This design was run with a modified .lib file in place of the original IHP SG13G2 PDK's. Gate delays, capacitances and power were changed (see the excerpt below), so these are not the results of the original IHP SG13G2. The PDK's .lef, .gds and wire RC files are unchanged.

File: src/rtl/mux_owner_arbiter.sv
// Two-requester round-robin arbiter driving the sel/enable pins of the shared 2:1 mux.
// Every ownership change passes through one disabled turnaround cycle, and an optional hold limit lets a waiting requester preempt the owner.
module mux_owner_arbiter #(
   parameter int CNT_W    = 5,
   parameter int MAX_HOLD = 16
) (
   input  logic clock,
   input  logic reset,
   input  logic req_0,
   input  logic req_1,
   input  logic release_0,
   input  logic release_1,
   output logic grant_0,
   output logic grant_1,
   output logic mux_sel,
   output logic mux_enable,
   output logic busy,
   output logic timeout
);

   typedef enum logic [1:0] {
      IDLE,
      TURN,
      OWN
   } state_t;

   // hold_cnt reads 0 in the first OWN cycle, so MAX_HOLD-1 marks the last allowed cycle
   localparam logic [CNT_W-1:0] HOLD_LIM = (MAX_HOLD == 0) ? '0 : CNT_W'(MAX_HOLD - 1);
   localparam logic [CNT_W-1:0] CNT_MAX  = '1;

   state_t           state, state_nx;
   logic             owner, owner_nx;
   logic             last, last_nx;
   logic [CNT_W-1:0] hold_cnt, hold_cnt_nx;
   logic             sel_nx;
   logic             timeout_nx;

   logic req_own, req_oth, rel_own;
   logic exit_norm, exit_pre;

   assign req_own   = owner ? req_1 : req_0;
   assign req_oth   = owner ? req_0 : req_1;
   assign rel_own   = owner ? release_1 : release_0;
   assign exit_norm = rel_own | ~req_own;
   assign exit_pre  = (MAX_HOLD != 0) && (hold_cnt >= HOLD_LIM) && req_oth;

   always_comb begin
      state_nx    = state;
      owner_nx    = owner;
      last_nx     = last;
      hold_cnt_nx = hold_cnt;
      sel_nx      = mux_sel;
      timeout_nx  = 1'b0;
      case (state)
         IDLE: begin
            if (req_0 | req_1) begin
               owner_nx = (req_0 & req_1) ? ~last : req_1;
               sel_nx   = owner_nx;
               state_nx = TURN;
            end
         end
         TURN: begin
            state_nx    = OWN;
            hold_cnt_nx = '0;
         end
         OWN: begin
            if (exit_norm | exit_pre) begin
               last_nx    = owner;
               timeout_nx = exit_pre & ~exit_norm;
               if (req_oth) begin
                  owner_nx = ~owner;
                  sel_nx   = ~owner;
                  state_nx = TURN;
               end else begin
                  state_nx = IDLE;
               end
            end else if (hold_cnt != CNT_MAX) begin
               hold_cnt_nx = hold_cnt + CNT_W'(1);
            end
         end
         default: state_nx = IDLE;
      endcase
   end

   // Outputs are registered from the next-state values so they line up with the state they describe
   always_ff @(posedge clock or posedge reset) begin
      if (reset) begin
         state      <= IDLE;
         owner      <= 1'b0;
         last       <= 1'b1;
         hold_cnt   <= '0;
         grant_0    <= 1'b0;
         grant_1    <= 1'b0;
         mux_sel    <= 1'b0;
         mux_enable <= 1'b0;
         busy       <= 1'b0;
         timeout    <= 1'b0;
      end else begin
         state      <= state_nx;
         owner      <= owner_nx;
         last       <= last_nx;
         hold_cnt   <= hold_cnt_nx;
         grant_0    <= (state_nx == OWN) && !owner_nx;
         grant_1    <= (state_nx == OWN) && owner_nx;
         mux_sel    <= sel_nx;
         mux_enable <= (state_nx == OWN);
         busy       <= (state_nx != IDLE);
         timeout    <= timeout_nx;
      end
   end

endmodule

File: config.mk
export PLATFORM = ihp-sg13g2
export DESIGN_NAME = mux_owner_arbiter
export DESIGN_NICKNAME = d
export VERILOG_FILES = /design/src/rtl/mux_owner_arbiter.sv
export SDC_FILE = /design/constraint.sdc
export NUM_CORES = 1
export LEC_CHECK = 0
export BUFFER_PORTS_ARGS = -buffer_cell sg13g2_buf_2
export CAP_MARGIN = 20
export CORE_AREA = 25 25 88 91
export DETAILED_ROUTE_END_ITERATION = 10
export DIE_AREA = 0 0 113 116
export LIB_FILES = /design/modified/sg13g2_stdcell_typ_1p20V_25C.lib
export SLEW_MARGIN = 40
export SYNTH_ARGS = -nofsm -noshare
export SYNTH_HDL_FRONTEND = slang
export SYNTH_SLANG_ARGS = --single-unit
File: constraint.sdc
create_clock -name clock -period 1.6 [get_ports clock]
set_clock_uncertainty 0.15 [all_clocks]
set_input_delay 0.08 -clock clock [delete_from_list [all_inputs] [get_ports clock]]
set_output_delay 0.08 -clock clock [all_outputs]
set_load 0.01 [all_outputs]
File: ihp-sg13g2_excerpts/config.mk
# From ihp-sg13g2/config.mk (excerpt)
# A value set with ?= is a default, which the design's own settings replace.
export DONT_USE_CELLS += \
sg13g2_lgcp_1 \
sg13g2_sighold \
sg13g2_slgcp_1 \
sg13g2_dfrbp_2
export IO_PLACER_V ?= Metal2
export IO_PLACER_H ?= Metal3
export MIN_ROUTING_LAYER    ?= Metal2
export MAX_ROUTING_LAYER    ?= Metal5
File: ihp-sg13g2_excerpts/tech.lef
# From ihp-sg13g2/lef/sg13g2_tech.lef (excerpt)
LAYER Metal2
  TYPE ROUTING ;
  DIRECTION VERTICAL ;
  PITCH 0.48 ;
  WIDTH 0.20 ;
END Metal2
LAYER Metal3
  TYPE ROUTING ;
  DIRECTION HORIZONTAL ;
  PITCH 0.42 ;
  WIDTH 0.20 ;
END Metal3
LAYER Metal4
  TYPE ROUTING ;
  DIRECTION VERTICAL ;
  PITCH 0.48 ;
  WIDTH 0.20 ;
END Metal4
LAYER Metal5
  TYPE ROUTING ;
  DIRECTION HORIZONTAL ;
  PITCH 0.42 ;
  WIDTH 0.20 ;
END Metal5
# From ihp-sg13g2/lef/sg13g2_stdcell.lef (excerpt)
SITE CoreSite
  CLASS CORE ;
  SIZE 0.48 BY 3.78 ;
END CoreSite
File: ihp-sg13g2_excerpts/setRC.tcl
# From ihp-sg13g2/setRC.tcl (excerpt)
# kohm/um and pF/um, for estimates until the routed wires are extracted.
set_layer_rc -layer Metal2 -resistance 2.53519E-03 -capacitance 1.69121E-04
set_layer_rc -layer Metal3 -resistance 1.54329E-03 -capacitance 1.82832E-04
set_layer_rc -layer Metal4 -resistance 6.31424E-04 -capacitance 1.66454E-04
set_layer_rc -layer Metal5 -resistance 6.84051E-04 -capacitance 8.57431E-05
set_wire_rc -signal -resistance 2.07259E-03 -capacitance 1.73072E-04
set_wire_rc -clock -resistance 2.48603E-03 -capacitance 1.44812E-04
File: ihp-sg13g2_excerpts/modified/cells.lib
/* Modified .lib (not the original IHP SG13G2 values) */
/* Excerpt of the modified library that the flow read. Cells: for some kinds of gate, the type with
   the most total area after synthesis (run 1). It also covers part of the worst setup path after
   layout (run 1). Delay tables are given for some arcs of that path, cut to the rows and columns
   near its slews and loads. Where several tables fit an arc's edges, the slowest sets its delay;
   tables that set no delay on this path are left out. The other tables are samples, cut to their
   first index points. Everything else is left out. */
/* /design/modified/sg13g2_stdcell_typ_1p20V_25C.lib (modified) */
library (sg13g2_stdcell_typ_1p20V_25C) {
  delay_model : table_lookup;
  capacitive_load_unit (1,pf);
  leakage_power_unit : "1pW";
  time_unit : "1ns";
  voltage_unit : "1V";
  nom_voltage : 1.2;
  power_lut_template (POWER_7x7ds1) {
    variable_1 : input_transition_time;
    variable_2 : total_output_net_capacitance;
  }
  lu_table_template (TIMING_DELAY_7x7ds1) {
    variable_1 : input_net_transition;
    variable_2 : total_output_net_capacitance;
  }
  power_lut_template (passive_POWER_7x1ds1) {
    variable_1 : input_transition_time;
  }
  cell (sg13g2_a21oi_1) {
    area : 9.072;
    cell_leakage_power : 108.753;
    pin (Y) {
      direction : "output";
      function : "!((A1*A2)+B1)";
      timing () {
        related_pin : "A1";
        timing_sense : negative_unate;
        timing_type : combinational;
        cell_rise (TIMING_DELAY_7x7ds1) {
          index_1 ("0.0186, 0.0966");
          index_2 ("0.001, 0.0234, 0.039");
          values ( \
            "0.0591069, 0.225166, 0.338607", \
            "0.0915362, 0.266064, 0.38004" \
          );
        }
      }
    }
    pin (A1) {
      direction : "input";
      capacitance : 0.00210974;
      rise_capacitance : 0.00209014;
      fall_capacitance : 0.00212934;
    }
    pin (A2) {
      direction : "input";
      capacitance : 0.00213464;
      rise_capacitance : 0.00216707;
      fall_capacitance : 0.00210221;
    }
    pin (B1) {
      direction : "input";
      capacitance : 0.0020148;
      rise_capacitance : 0.00206416;
      fall_capacitance : 0.00196545;
    }
  }
  cell (sg13g2_and2_1) {
    area : 9.072;
    cell_leakage_power : 133.482;
    pin (X) {
      direction : "output";
      function : "(A*B)";
      timing () {
        related_pin : "A";
        timing_sense : positive_unate;
        timing_type : combinational;
        cell_rise (TIMING_DELAY_7x7ds1) {
          index_1 ("0.0186, 0.0966, 0.174");
          index_2 ("0.001, 0.0234");
          values ( \
            "0.0649715, 0.13238", \
            "0.0965175, 0.16488", \
            "0.117219, 0.186391" \
          );
        }
      }
    }
    pin (A) {
      direction : "input";
      capacitance : 0.00226288;
      rise_capacitance : 0.00226449;
      fall_capacitance : 0.00226126;
    }
    pin (B) {
      direction : "input";
      capacitance : 0.00225715;
      rise_capacitance : 0.00230465;
      fall_capacitance : 0.00220964;
    }
  }
  cell (sg13g2_buf_1) {
    area : 7.2576;
    cell_leakage_power : 138.999;
    pin (X) {
      direction : "output";
      function : "A";
    }
    pin (A) {
      direction : "input";
      capacitance : 0.00205968;
      rise_capacitance : 0.00208638;
      fall_capacitance : 0.00203299;
    }
  }
  cell (sg13g2_buf_2) {
    area : 9.072;
    pin (X) {
      direction : "output";
      function : "A";
      timing () {
        related_pin : "A";
        timing_sense : positive_unate;
        timing_type : combinational;
        cell_fall (TIMING_DELAY_7x7ds1) {
          index_1 ("0.0966, 0.174");
          index_2 ("0.001, 0.0468");
          values ( \
            "0.101222, 0.166555", \
            "0.126029, 0.193343" \
          );
        }
      }
    }
    pin (A) {
      direction : "input";
      capacitance : 0.00238353;
      rise_capacitance : 0.00242333;
      fall_capacitance : 0.00234372;
    }
  }
  cell (sg13g2_dfrbpq_1) {
    area : 48.9888;
    cell_leakage_power : 459.464;
    pin (Q) {
      direction : "output";
      function : "IQ";
      timing () {
        related_pin : "CLK";
        timing_sense : non_unate;
        timing_type : rising_edge;
        cell_rise (TIMING_DELAY_7x7ds1) {
          index_1 ("0.0186, 0.0966");
          index_2 ("0.001, 0.0234");
          values ( \
            "0.137555, 0.194969", \
            "0.170617, 0.228538" \
          );
        }
      }
    }
    pin (CLK) {
      direction : "input";
      capacitance : 0.00207726;
      rise_capacitance : 0.00222701;
      fall_capacitance : 0.00190255;
      internal_power () {
        rise_power (passive_POWER_7x1ds1) {
          index_1 ("0.0186, 0.0966, 0.174");
          values ( \
            "0.0112677, 0.0108737, 0.0109006" \
          );
        }
      }
    }
    pin (D) {
      direction : "input";
      capacitance : 0.00106471;
      rise_capacitance : 0.00105715;
      fall_capacitance : 0.00107229;
    }
    pin (RESET_B) {
      direction : "input";
      capacitance : 0.00381499;
      rise_capacitance : 0.00382244;
      fall_capacitance : 0.00380879;
    }
    ff (IQ,IQN) {
      clear : "RESET_B'";
      clocked_on : "CLK";
      next_state : "D";
    }
  }
  cell (sg13g2_inv_1) {
    area : 5.4432;
    cell_leakage_power : 65.5233;
    pin (Y) {
      direction : "output";
      function : "!(A)";
      timing () {
        related_pin : "A";
        timing_sense : negative_unate;
        timing_type : combinational;
        cell_rise (TIMING_DELAY_7x7ds1) {
          index_1 ("0.0186, 0.0966, 0.174");
          index_2 ("0.001, 0.0234");
          values ( \
            "0.0283793, 0.117158", \
            "0.0549701, 0.175783", \
            "0.0682538, 0.222221" \
          );
        }
      }
    }
    pin (A) {
      direction : "input";
      capacitance : 0.00200722;
      rise_capacitance : 0.00204344;
      fall_capacitance : 0.001971;
    }
  }
  cell (sg13g2_mux2_1) {
    area : 18.144;
    cell_leakage_power : 231.559;
    pin (X) {
      direction : "output";
      function : "(!S*A0)+(S*A1)";
      internal_power () {
        related_pin : "S";
        rise_power (POWER_7x7ds1) {
          index_1 ("0.0186, 0.0966, 0.174");
          index_2 ("0.001, 0.0234, 0.039");
          values ( \
            "0.00816909, 0.00851163, 0.00853638", \
            "0.00808689, 0.00841206, 0.00846462", \
            "0.00805881, 0.00832026, 0.0083757" \
          );
        }
      }
    }
    pin (A0) {
      direction : "input";
      capacitance : 0.00222444;
      rise_capacitance : 0.00225841;
      fall_capacitance : 0.00219046;
    }
    pin (A1) {
      direction : "input";
      capacitance : 0.00230769;
      rise_capacitance : 0.00234152;
      fall_capacitance : 0.00227386;
    }
    pin (S) {
      direction : "input";
      capacitance : 0.00404025;
      rise_capacitance : 0.00407727;
      fall_capacitance : 0.00400322;
    }
  }
  cell (sg13g2_mux2_2) {
    area : 19.9584;
    pin (X) {
      direction : "output";
      function : "(!S*A0)+(S*A1)";
      timing () {
        related_pin : "S";
        timing_sense : negative_unate;
        timing_type : combinational;
        when : "(A0 * !A1)";
        cell_fall (TIMING_DELAY_7x7ds1) {
          index_1 ("0.0186, 0.0966");
          index_2 ("0.001, 0.0468");
          values ( \
            "0.179155, 0.26718", \
            "0.216515, 0.304823" \
          );
        }
      }
    }
    pin (A0) {
      direction : "input";
      capacitance : 0.00221766;
      rise_capacitance : 0.00224924;
      fall_capacitance : 0.00218608;
    }
    pin (A1) {
      direction : "input";
      capacitance : 0.00230022;
      rise_capacitance : 0.0023319;
      fall_capacitance : 0.00226853;
    }
    pin (S) {
      direction : "input";
      capacitance : 0.00403374;
      rise_capacitance : 0.00407088;
      fall_capacitance : 0.0039966;
    }
  }
  cell (sg13g2_nand3_1) {
    area : 9.072;
    pin (Y) {
      direction : "output";
      function : "!(A*B*C)";
      timing () {
        related_pin : "C";
        timing_sense : negative_unate;
        timing_type : combinational;
        cell_rise (TIMING_DELAY_7x7ds1) {
          index_1 ("0.0186, 0.0966");
          index_2 ("0.001, 0.0234, 0.039");
          values ( \
            "0.0395471, 0.120827, 0.175696", \
            "0.0778095, 0.175886, 0.231897" \
          );
        }
      }
    }
    pin (A) {
      direction : "input";
      capacitance : 0.00285097;
      rise_capacitance : 0.00288658;
      fall_capacitance : 0.00281536;
    }
    pin (B) {
      direction : "input";
      capacitance : 0.0029794;
      rise_capacitance : 0.00308376;
      fall_capacitance : 0.00287503;
    }
    pin (C) {
      direction : "input";
      capacitance : 0.00294938;
      rise_capacitance : 0.00306925;
      fall_capacitance : 0.00282951;
    }
  }
  cell (sg13g2_nand4_1) {
    area : 10.8864;
    cell_leakage_power : 141.021;
    pin (Y) {
      direction : "output";
      function : "!(A*B*C*D)";
      timing () {
        related_pin : "C";
        timing_sense : negative_unate;
        timing_type : combinational;
        cell_fall (TIMING_DELAY_7x7ds1) {
          index_1 ("0.0186, 0.0966");
          index_2 ("0.001, 0.0234, 0.039");
          values ( \
            "0.099779, 0.323964, 0.478322", \
            "0.132098, 0.361749, 0.516633" \
          );
        }
      }
      timing () {
        related_pin : "D";
        timing_sense : negative_unate;
        timing_type : combinational;
        cell_rise (TIMING_DELAY_7x7ds1) {
          index_1 ("0.0186, 0.0966");
          index_2 ("0.001, 0.0234");
          values ( \
            "0.0430628, 0.126146", \
            "0.0851489, 0.181386" \
          );
        }
      }
    }
    pin (A) {
      direction : "input";
      capacitance : 0.00284232;
      rise_capacitance : 0.00287345;
      fall_capacitance : 0.00281118;
    }
    pin (B) {
      direction : "input";
      capacitance : 0.00298024;
      rise_capacitance : 0.00307591;
      fall_capacitance : 0.00288455;
    }
    pin (C) {
      direction : "input";
      capacitance : 0.00299878;
      rise_capacitance : 0.00310704;
      fall_capacitance : 0.00289052;
    }
    pin (D) {
      direction : "input";
      capacitance : 0.00296935;
      rise_capacitance : 0.00309006;
      fall_capacitance : 0.00284865;
    }
  }
  cell (sg13g2_nor2_1) {
    area : 7.2576;
    cell_leakage_power : 134.336;
    pin (Y) {
      direction : "output";
      function : "!(A+B)";
      timing () {
        related_pin : "A";
        timing_sense : negative_unate;
        timing_type : combinational;
        cell_rise (TIMING_DELAY_7x7ds1) {
          index_1 ("0.0186, 0.0966, 0.174");
          index_2 ("0.001, 0.0234");
          values ( \
            "0.0427869, 0.176375", \
            "0.0669228, 0.208121", \
            "0.0800374, 0.23582" \
          );
        }
      }
    }
    pin (A) {
      direction : "input";
      capacitance : 0.00252376;
      rise_capacitance : 0.00250011;
      fall_capacitance : 0.00254742;
    }
    pin (B) {
      direction : "input";
      capacitance : 0.00242282;
      rise_capacitance : 0.002484;
      fall_capacitance : 0.00236163;
    }
  }
  cell (sg13g2_o21ai_1) {
    area : 9.072;
    cell_leakage_power : 197.558;
    pin (Y) {
      direction : "output";
      function : "!((A1+A2)*B1)";
      timing () {
        related_pin : "A1";
        timing_sense : negative_unate;
        timing_type : combinational;
        cell_rise (TIMING_DELAY_7x7ds1) {
          index_1 ("0.0186, 0.0966, 0.174");
          index_2 ("0.001, 0.0234");
          values ( \
            "0.0675099, 0.225863", \
            "0.0963018, 0.258592", \
            "0.115023, 0.286603" \
          );
        }
      }
      internal_power () {
        related_pin : "B1";
        rise_power (POWER_7x7ds1) {
          index_1 ("0.0186, 0.0966, 0.174");
          index_2 ("0.001, 0.0234, 0.039");
          values ( \
            "0.00188149, 0.00245205, 0.00244358", \
            "0.0017111, 0.00218983, 0.00223313", \
            "0.00187584, 0.00202912, 0.00218061" \
          );
        }
      }
    }
    pin (A1) {
      direction : "input";
      capacitance : 0.00262981;
      rise_capacitance : 0.00270206;
      fall_capacitance : 0.00255756;
    }
    pin (A2) {
      direction : "input";
      capacitance : 0.00260567;
      rise_capacitance : 0.00275148;
      fall_capacitance : 0.00245985;
    }
    pin (B1) {
      direction : "input";
      capacitance : 0.00250351;
      rise_capacitance : 0.0025737;
      fall_capacitance : 0.00243332;
    }
  }
  cell (sg13g2_or4_1) {
    area : 14.5152;
    cell_leakage_power : 124.109;
    pin (X) {
      direction : "output";
      function : "(A+B+C+D)";
      timing () {
        related_pin : "C";
        timing_sense : positive_unate;
        timing_type : combinational;
        cell_fall (TIMING_DELAY_7x7ds1) {
          index_1 ("0.0186, 0.0966");
          index_2 ("0.001, 0.0234");
          values ( \
            "0.236058, 0.359085", \
            "0.272448, 0.396383" \
          );
        }
      }
    }
    pin (A) {
      direction : "input";
      capacitance : 0.00199264;
      rise_capacitance : 0.00200279;
      fall_capacitance : 0.0019825;
    }
    pin (B) {
      direction : "input";
      capacitance : 0.00192281;
      rise_capacitance : 0.00194983;
      fall_capacitance : 0.00189579;
    }
    pin (C) {
      direction : "input";
      capacitance : 0.00189758;
      rise_capacitance : 0.00193683;
      fall_capacitance : 0.00185833;
    }
    pin (D) {
      direction : "input";
      capacitance : 0.00183436;
      rise_capacitance : 0.00191466;
      fall_capacitance : 0.00175407;
    }
  }
}
Results with the modified .lib:
; Yosys cells after proc, flatten, opt, wreduce, memory -nomap -nowiden
; Index checks and enable logic that the tools add are counted.
[word_totals]
reg_bits = 15
latchBits = 0
ramBits = 0
romBits = 0
in_bits = 6
wordCells = 62
n_memories = 0
[classes]
n_addsub = 1
multipliers = 0
div = 0
n_lt_le_gt_ge = 1
n_eq_ne = 9
shift = 0
muxes = 21
bitwise_logic = 9
n_reduce_logical = 11
[ops]
columns = cell, count
row1 = 2-to-1 mux 1 bit, 13
row2 = 2-to-1 mux 5 bit, 2
row3 = inequality test 2 bit (second input constant), 5
row4 = case mux 5 bit (2 select lines), 1
row5 = case mux 2 bit (3 select lines), 1
row6 = nonzero test 2 bit, 3
row7 = adder 5 x 1 -> 5 bit (second input constant), 1
row8 = greater-or-equal comparator 5 x 4 -> 1 bit (second input constant), 1
row9 = inequality test 5 bit (second input constant), 1
row10 = == test 2 bit (second input constant), 2
row11 = 2-to-1 mux 2 bit, 2
row12 = inverter 1 bit, 4
row13 = case mux 1 bit (2 select lines), 2
row14 = AND reduction 4 bit, 1
row15 = logical AND 1 bit, 3
row16 = OR 1 bit, 3
row17 = AND reduction 3 bit, 1
row18 = bitwise AND 1 bit, 2
row19 = == test 2 x 1 -> 1 bit (second input constant), 1
row20 = logical NOT 2 bit, 1
row21 = AND reduction 2 bit, 1
row22 = logical NOT 1 bit, 1

; Logic depth before layout (Yosys ltp)
; Gate-level depths: netlist (run 1).
[logic_depth]
word_depth = 8
depth_mapped = 6
depth_no_buf = 5

; Least setup slack after synthesis (run 1)
; OpenSTA, ideal clock, no wires.
[synth_path]
path_kind = flip-flop to flip-flop
start = register owner
end = register hold_cnt[3]
t_arrival_ns = 1.085
t_required_ns = 1.342
path_slack_ns = 0.257
stages_incl_launch_ff = 6
n_path_buf = 0
synth_period_minus_slack_ns = 1.343
path_cell_list = dfrbpq_1 -> mux2_2 -> nand2_2 -> nand4_1 -> or4_1 -> nand3_1
[synth_between]
elab_chain_cells = 6
[synth_rtl]
columns = item, line
row1 = start: declaration, 32  ; logic owner, owner_nx;
row2 = start signal: assignment, 100  ; owner <= owner_nx;
row3 = 2-to-1 mux 1 bit, 41  ; assign req_own = owner ? req_1 : req_0;
row4 = inverter 1 bit, 44  ; assign exit_norm = rel_own | ~req_own;
row5 = OR 1 bit, 44
row6 = OR 1 bit *, 67  ; if (exit_norm | exit_pre) begin
row7 = inequality test 2 bit (no line) *, -
row8 = AND reduction 3 bit (no line) *, -
row9 = end signal: assignment, 102  ; hold_cnt <= hold_cnt_nx;
row10 = end: declaration, 34  ; logic [CNT_W-1:0] hold_cnt, hold_cnt_nx;
; Every way passes the cells marked *; elsewhere a longest branch is shown, timed or not.
; A chain may end at the register's enable or synchronous reset.

; Worst setup path after layout (run 1)
; Ends and elaborated chain as after synthesis.

; Use of the excerpt's cells after synthesis (run 1)
[synth_cell_usage]
columns = lib_cell, count, total_area_um2
row1 = dfrbpq_1, 14, 685.8
row2 = o21ai_1, 11, 99.8
row3 = mux2_1, 4, 72.6
row4 = a21oi_1, 7, 63.5
row5 = nor2_1, 8, 58.1
row6 = or4_1, 4, 58.1
row7 = nand4_1, 5, 54.4
row8 = inv_1, 9, 49.0
row9 = nand3_1, 5, 45.4
row10 = and2_1, 3, 27.2
row11 = mux2_2, 1, 20.0
row12 = buf_1, 2, 14.5
row13 = types not in the excerpt (11), 21, 212.2
row14 = total, 94, 1460.6

; Cell delays on the worst setup path of the routed design (run 1)
; With extracted wires. A load is pins plus wire; the timer also models wire resistance, so a delay can differ from the table's value at that load.
[layout_path_start]
path_kind = flip-flop to flip-flop
launch_clk_at_ns = 0.1672
[layout_path_arcs]
columns = lib_cell, pins, edges, input_wire_delay_ns, in_slew_ns, fanout, load_cap_pF, arc_delay_ns, t_out_ns
row1 = dfrbpq_1, CLK to Q, rise to rise, 0.0000, 0.0660, 5, 0.0169, 0.1986, 0.3658
row2 = mux2_2, S to X, rise to fall, 0.0002, 0.0675, 7, 0.0256, 0.2498, 0.6157
row3 = nand4_1, D to Y, fall to rise, 0.0004, 0.0789, 1, 0.0067, 0.0994, 0.7155
row4 = nand4_1, C to Y, rise to fall, 0.0001, 0.0764, 1, 0.0055, 0.1698, 0.8854
row5 = buf_2, A to X, fall to fall, 0.0001, 0.1322, 5, 0.0192, 0.1388, 1.0243
row6 = or4_1, C to X, fall to fall, 0.0002, 0.0459, 1, 0.0043, 0.2670, 1.2915
row7 = nand3_1, C to Y, fall to rise, 0.0000, 0.0677, 1, 0.0018, 0.0670, 1.3585
[layout_path_end]
t_arrival_ns = 1.3585
t_required_ns = 1.5134
path_slack_ns = 0.1548

Results with the modified .lib:
==> reports/results.txt, run 1 <==
run status -> complete, no violations
sequential element share of the synthesized area -> 47.0%
CTS resizes -> 0
CTS clk-pin slew, worst paths -> 0.07 ns
pwr/cell area -> 671 mW/mm^2
unrepaired setup endpoints after global routing -> no
DIE WIDTH -> 113 microns
Metal3 wire len -> 1110 microns
DP HPWL -> 2010 microns
Synth Instances -> 94
share of cells above drive strength 1 -> 15.9%
CP Capture Type -> flop
Reg2Reg Depth -> 6
crit start category -> flop
synthesized flop and latch total -> 14
1st-iter DRT viols -> 72
P_leak -> 182 nW
PnR worst setup slack -> 0.155 ns
syn nets -> 100
Pre-antenna DRT Iters -> 4
well tap count -> 0
root buffer cell -> buf_2
Critical Path AT -> 1.36 ns
WL final -> 2640 microns
Die ar. -> 0.0131 sq mm
Area Growth Syn to Fin -> 10.8%
core area -> 0.00401 sq mm
# IOs -> 12
Tmin final -> 1.45 ns
ANT cells -> 0
Num CTS Buffers -> 3
Final Hold Fails -> 0
initial antenna violation count -> 0
f_max -> 692 MHz
Syn. warnings -> 1
Worst Max-Slew Pin Slew -> 0.218 ns
setup total negative slack -> 0 ns
Final #Nets -> 121
Hold-fix buffers, CTS -> 0
Clock Latency Late Sink -> 0.17 ns
Slew Limit Fails -> 0
Post-DRT Antenna Nets -> 0
CTS tree -> built
core occupancy in the finished layout -> 40.4%
number of global-route vias before repair -> 737
peak supply drop -> 3.76 mV
number of cell rows -> 17
Detail Route Metal4 WL -> 78 microns
effective utilization at floorplan -> 36.4%
Yosys cell types -> 23
reg2reg start -> owner
largest net degree at the start of global routing -> 9
overall die height -> 116 microns
clock sinks -> 14
htree depth -> 1
total number of vias -> 720
critical-path cell list -> mux2_2 -> nand4_1 -> nand4_1 -> buf_2 -> or4_1 -> nand3_1
CP peak stage delay -> 0.27 ns
Syn Std Cell Area -> 0.00146 sq mm
clock buffer depth -> 2
# DRC -> 0
hold slack -> 0.0503 ns
CP Capture Point -> hold_cnt[3]
FF-to-FF setup slack -> 0.15 ns
routed vias/inst -> 6.37
relative slew slack -> 91.3%
WP data required -> 1.51 ns
maximum fanout along the worst path -> 7
number of I/O port buffers -> 11
total gr overflow -> 0
most used cell, CP -> nand4_1
Worst Setup Path Type -> reg2reg
Crit-path slowest cell -> or4_1
Metal2 wire length -> 1450 microns
Tot GR Track Use -> 2.93%
max-fanout violation count -> 0
hold crit path type -> in2reg
RR Endpoint -> hold_cnt[3]
synthesized area per cell -> 15.5 sq um
ratio of final minimum period to clock period -> 90.3%
first-pass GRT wire length -> 4350 microns
maximum capacitance violations -> 0
Placement Setup Slack -> 0.166 ns
placer congestion estimate -> 0.469
Crit. Startpoint -> owner
final setup fails -> 0
drt wl/cell -> 23.4 microns
[cell type report]
| type | count | area, sq um |
|---|---|---|
| repair buffers | 19 | 160 |
| fillers | 263 | 2390 |
| clock buffers | 3 | 27.2 |
| multi-input cells | 68 | 697 |
| flip-flops and latches | 14 | 686 |
| inverters | 9 | 49.0 |
[cell usage after synthesis]
library cell	number	area share, %
nand3_1	5	3.1
nor2_1	8	4.0
mux2_1	4	5.0
nor4_1	1	0.75
a21o_1	1	0.87
mux2_2	1	1.4
a22oi_1	1	0.74
nand3b_1	1	0.87
buf_1	2	0.99
and2_1	3	1.9
a21oi_1	7	4.3
and4_1	1	0.99
dfrbpq_1	14	47
and4_2	1	1.1
inv_1	9	3.4
nand2_1	5	2.5
or4_1	4	4.0
nor2b_1	5	3.1
o21ai_1	11	6.8
nand2b_1	3	1.9
nand4_1	5	3.7
nand2_2	1	0.75
buf_4	1	0.99
[metal layers]
layer   GRT usage (%)  up-vias  share of wire (%)
Metal3           4.42       17                 42
Metal2           7.59      325                 55
Metal1              -      378                  -
Metal5              0        -                  0
Metal4              0        0                3.0
[sequential cells by signal (all words and copies together) (netlist names)]
signal,flops
hold_cnt,5
busy,1
grant_0,1
grant_1,1
last,1
mux_enable,1
mux_sel,1
owner,1
state,1
timeout,1
[worst max-delay path: cells and delay by family, from the launching register on]
family,cells,cell delay [ns]
mux,1,0.25
simple gates,4,0.61
flops,1,0.20
buf+inv,1,0.14
[worst min-delay path by stage]
stage,startpoint,end,slack (ns),depth (start not counted)
finish,req_0,busy,0.05,3
detailed placement,grant_0,grant_0,0.14,1
global route,req_0,busy,0.04,3
CTS,req_0,busy,0.03,3
floorplan,busy,busy,0.08,0
global placement,grant_1,grant_1,0.14,1
[layout by cell type, fill, tap and decap left out]
cell       n
nor2b_1    5
buf_2     15
o21ai_1   11
nor2_1     8
buf_1      7
and4_2     1
nand2b_1   3
nand4_1    5
a21oi_1    7
mux2_2     1
nor4_1     1
a21o_1     1
nand2_1    5
inv_1      9
and2_1     3
dfrbpq_1  14
nand2_2    1
a22oi_1    1
nand3_1    5
or4_1      4
and4_1     1
nand3b_1   1
mux2_1     4
[logic make-up (layout without fill, tap and decap cells)]
family / after synthesis / count (layout) / synth area share [%]
muxes: 5 / 5 / 6.34
AOI/OAI and AO/OA: 20 / 20 / 12.8
and+or+nand+nor: 43 / 43 / 28.6
buffers and inverters: 12 / 31 / 5.34
DFF: 14 / 14 / 47.0
[timing repair]
item,in CTS,in global routing
setup buffers,0,2
setup endpoints to repair,0,1
endpoints found under the hold margin,0,0
[where the power goes]
part           switching [W]  internal [W]  total (W)
combinational       0.000185      0.000138   0.000323
clock              0.0000545     0.0000247  0.0000794
sequential         0.0000476      0.000636   0.000683
[metrics by stage]
stage / area (sq um) / power [W] / instances
finish: 1620 / 0.00109 / 113
global route: 1620 / 0.00117 / 113
CTS: 1600 / 0.00109 / 111
detailed placement: 1570 / 0.00102 / 108
global placement: 1570 / 0.00101 / 108
floorplan: 1460 / 0.000909 / 94
Power figures use the tool's default switching activity.
==> run 2: changes to the inputs <==
- MAX_ROUTING_LAYER: unset -> Metal4
- PLACE_DENSITY: unset -> 0.62
Results with the modified .lib:
==> run 2 against run 1 <==
Combinational power hardly changed. Sequential power barely moved. Highest routed layer unchanged. Clock-buffer cell count stayed put.
==> reports/results.txt, run 2 (synthesized netlist as in run 1, its figures left out) <==
run status -> complete, no violations
routed vias/inst -> 6.45
Worst Max-Slew Pin Slew -> 0.290 ns
Crit. Startpoint -> owner
Final Hold Fails -> 0
Tot GR Track Use -> 4.06%
Clock Latency Late Sink -> 0.17 ns
Area Growth Syn to Fin -> 9.19%
final setup fails -> 0
WP data required -> 1.51 ns
effective utilization at floorplan -> 36.4%
FF-to-FF setup slack -> 0.11 ns
critical-path cell list -> mux2_2 -> nand2_2 -> nand4_1 -> or4_1 -> nand3_1
total design power -> 0.00109 W
# DRC -> 0
root buffer cell -> buf_2
drt wl/cell -> 23.7 microns
CTS clk-pin slew, worst paths -> 0.07 ns
Num CTS Buffers -> 3
# IOs -> 12
WP depth -> 5
Reg2Reg Depth -> 5
placed cell area -> 0.00157 sq mm
CTS tree -> built
1st-iter DRT viols -> 27
non-filler cells, final -> 110
Cells after DPL -> 107
f_max -> 673 MHz
worst path bufs/invs -> 0
placer congestion estimate -> 0.578
Top Layer Used -> Metal4
core occupancy in the finished layout -> 39.8%
reg2reg start -> owner
number of cell rows -> 17
Die ar. -> 0.0131 sq mm
maximum fanout along the worst path -> 7
peak supply drop -> 7.13 mV
ratio of final minimum period to clock period -> 92.8%
Worst Setup Path Type -> reg2reg
relative slew slack -> 88.4%
total number of vias -> 710
hold crit path type -> in2reg
DP HPWL -> 2010 microns
Hold-fix buffers, CTS -> 0
Metal3 wire len -> 1160 microns
largest net degree at the start of global routing -> 9
Tmin final -> 1.49 ns
RR Endpoint -> hold_cnt[3]
post-route design area -> 0.00159 sq mm
number of I/O port buffers -> 11
Biggest register -> hold_cnt
number of global-route vias before repair -> 745
pwr/cell area -> 683 mW/mm^2
most frequent cells in the layout -> dfrbpq_1, buf_2, o21ai_1
core area -> 0.00401 sq mm
max-fanout violation count -> 0
CTS resizes -> 0
total gr overflow -> 0
well tap count -> 0
clock sinks -> 14
Crit-path slowest cell -> or4_1
Final #Nets -> 118
initial antenna violation count -> 0
P_leak -> 184 nW
crit start category -> flop
maximum capacitance violations -> 0
htree depth -> 1
Detail Route Metal4 WL -> 62 microns
Critical Path AT -> 1.40 ns
Post-DRT Antenna Nets -> 0
Slew Limit Fails -> 0
clock buffer depth -> 2
ANT cells -> 0
DIE WIDTH -> 113 microns
Pre-antenna DRT Iters -> 4
unrepaired setup endpoints after global routing -> no
CP Capture Type -> flop
Metal2 wire length -> 1390 microns
first-pass GRT wire length -> 4260 microns
Top delay family on crit path -> simple AND/OR/NAND/NOR gates
CP Capture Point -> hold_cnt[3]
WL final -> 2610 microns
overall die height -> 116 microns
max reg flops -> 5
Post-CTS Setup Inserts -> 0
setup total negative slack -> 0 ns
CP peak stage delay -> 0.35 ns
share of cells above drive strength 1 -> 15.5%
[run 2: final cells by class]
cell class                 count  area, sq um
timing repair buffer          16          136
inverter                       9         49.0
sequential                    14          686
clock buffer                   3         27.2
multi-input combinational     68          697
fill                         257         2410
[run 2: how the worst min path moves through the flow]
| stage | start | end | slack, ns | cells after the start |
|---|---|---|---|---|
| 5_1_grt | req_1 | busy | 0.06 | 3 |
| 3_5_place_dp | last | last | 0.14 | 1 |
| 3_3_place_gp | mux_sel | mux_sel | 0.14 | 1 |
| 6_report | req_0 | busy | 0.07 | 3 |
| 2_1_floorplan | busy | busy | 0.08 | 0 |
| 4_1_cts | req_0 | busy | 0.05 | 3 |
[run 2: layer usage]
| layer | vias to the layer above | GRT usage (%) |
|---|---|---|
| Metal1 | 374 | - |
| Metal2 | 319 | 7.10 |
| Metal3 | 17 | 4.87 |
| Metal4 | 0 | 0 |
| Metal5 | - | - |
[run 2: metrics by stage]
stage | setup WS [ns] | hold slack (ns)
CTS | 0.102 | 0.0503
finish | 0.115 | 0.0654
global placement | 0.159 | 0.144
floorplan | 0.257 | 0.0773
detailed placement | 0.139 | 0.143
global route | 0.0134 | 0.0605
[run 2: worst register-to-register path: cells and delay by family (launching register included)]
kind / cells / stage delay [ns]
flip-flops: 1 / 0.20
multiplexers: 1 / 0.25
AND/OR/NAND/NOR: 4 / 0.77
[run 2: power breakdown]
| group | internal, W | switching [W] | total [W] |
|---|---|---|---|
| clock | 0.0000247 | 0.0000563 | 0.0000812 |
| combinational | 0.000136 | 0.000188 | 0.000324 |
| sequential | 0.000636 | 0.0000478 | 0.000683 |
==> run 3: changes to the inputs <==
- RECOVER_POWER: unset -> 25
Results with the modified .lib:
==> run 3 against run 2 <==
Maximum frequency unchanged. Final cell count did not move. Flip-flop and latch count unchanged. Via count is the same. Die area stayed put. Largest power group unchanged. Hold slack about the same. Highest routed layer unchanged. Global-route usage unchanged. Clock power is essentially flat. Final area decreased by 0.23%. Sequential share of layout area up 0.098 points.
==> reports/results.txt, run 3 (synthesized netlist as in run 1, its figures left out) <==
run status -> complete, no violations
Final #Nets -> 118
CTS tree -> built
fillers -> 258
Cells on Worst Hold Path -> 3
drt wl/cell -> 23.7 microns
leading cell type in the layout, fill and taps excluded -> dfrbpq_1
htree depth -> 1
clock sinks -> 14
maximum fanout along the worst path -> 7
max-fanout violation count -> 0
P_leak -> 184 nW
number of global-route vias before repair -> 745
f_max -> 673 MHz
ratio of final minimum period to clock period -> 92.8%
Area Growth Syn to Fin -> 8.94%
CTS clk-pin slew, worst paths -> 0.07 ns
final setup fails -> 0
number of cell rows -> 17
routed vias/inst -> 6.45
reg2reg start -> owner
Biggest register -> hold_cnt
largest net degree at the start of global routing -> 9
unrepaired setup endpoints after global routing -> no
most frequent cells in the layout -> dfrbpq_1, buf_2, o21ai_1
Post-DRT Antenna Nets -> 0
CTS resizes -> 0
peak supply drop -> 7.13 mV
placer congestion estimate -> 0.578
Worst Max-Slew Pin Slew -> 0.290 ns
core occupancy in the finished layout -> 39.7%
WL final -> 2600 microns
FF-to-FF setup slack -> 0.11 ns
Hold Path Sink -> busy
total gr overflow -> 0
root buffer cell -> buf_2
DP HPWL -> 2010 microns
min-delay src -> req_0
FF/Latch Area -> 686 sq um
# DRC -> 0
maximum capacitance violations -> 0
# IOs -> 12
Critical Path AT -> 1.40 ns
hold crit path type -> in2reg
Post-CTS Setup Inserts -> 0
Num CTS Buffers -> 3
Tot GR Track Use -> 4.06%
multi-input logic area -> 697 sq um
Slew Limit Fails -> 0
effective utilization at floorplan -> 36.4%
Worst Setup Path Type -> reg2reg
number of I/O port buffers -> 11
first-pass GRT wire length -> 4260 microns
initial antenna violation count -> 0
core area -> 0.00401 sq mm
Reg2Reg Depth -> 5
max reg flops -> 5
DIE WIDTH -> 113 microns
WP data required -> 1.51 ns
overall die height -> 116 microns
well tap count -> 0
crit start category -> flop
ANT cells -> 0
Tmin final -> 1.49 ns
1st-iter DRT viols -> 27
RR Endpoint -> hold_cnt[3]
CP Capture Type -> flop
Final Hold Fails -> 0
Clock Latency Late Sink -> 0.17 ns
total number of vias -> 710
hold slack -> 0.0654 ns
share of cells above drive strength 1 -> 13.6%
Pre-antenna DRT Iters -> 4
Hold-fix buffers, CTS -> 0
Die ar. -> 0.0131 sq mm
setup total negative slack -> 0 ns
relative slew slack -> 88.4%
clock buffer depth -> 2
pwr/cell area -> 683 mW/mm^2
run 3: changes by cell type in the layout (fill, tap and decap cells not counted):
| cell | delta |
|---|---|
| buf_1 | +2 |
| buf_2 | -2 |
run 3: worst max-delay path by stage:
| stage | slack [ns] | from | to | cells after the start |
|---|---|---|---|---|
| 2_1_floorplan | 0.26 | owner | hold_cnt[3] | 5 |
| 3_3_place_gp | 0.16 | owner | hold_cnt[3] | 5 |
| 3_5_place_dp | 0.14 | owner | hold_cnt[3] | 5 |
| 4_1_cts | 0.10 | owner | hold_cnt[3] | 5 |
| 5_1_grt | 0.01 | owner | hold_cnt[3] | 5 |
| 6_report | 0.11 | owner | hold_cnt[3] | 5 |
run 3: layout make-up:
type                            count  area share (%)
Clock buffer                        3            1.71
Inverter                            9            3.08
Multi-Input combinational cell     68            43.8
Sequential cell                    14            43.1
Timing Repair Buffer               16            8.32
run 3: power by group:
part | total [W] | switching, W | internal, W
clock | 0.0000812 | 0.0000563 | 0.0000247
combinational | 0.000323 | 0.000188 | 0.000135
sequential | 0.000683 | 0.0000476 | 0.000636
total | 0.00109 | 0.000292 | 0.000795
run 3: per-layer routing:
layer	wire length, microns	global-route usage (%)
Metal5	0	-
Metal4	62	0
Metal3	1160	4.87
Metal2	1380	7.10
run 3: stage by stage:
stage                     std cells  power, W  setup slack, ns  area (sq um)
after floorplan                  94  0.000909            0.257          1460
after global placement          107   0.00101            0.159          1570
after detailed placement        107   0.00102            0.139          1570
after CTS                       110   0.00110            0.102          1590
after global routing            110   0.00116           0.0134          1590
final                           110   0.00109            0.115          1590
run 3: worst max-delay path, cell delays in order (launching register included):
cell,delay (ns)
dfrbpq_1,0.20
mux2_2,0.25
nand2_2,0.07
nand4_1,0.29
or4_1,0.35
nand3_1,0.06
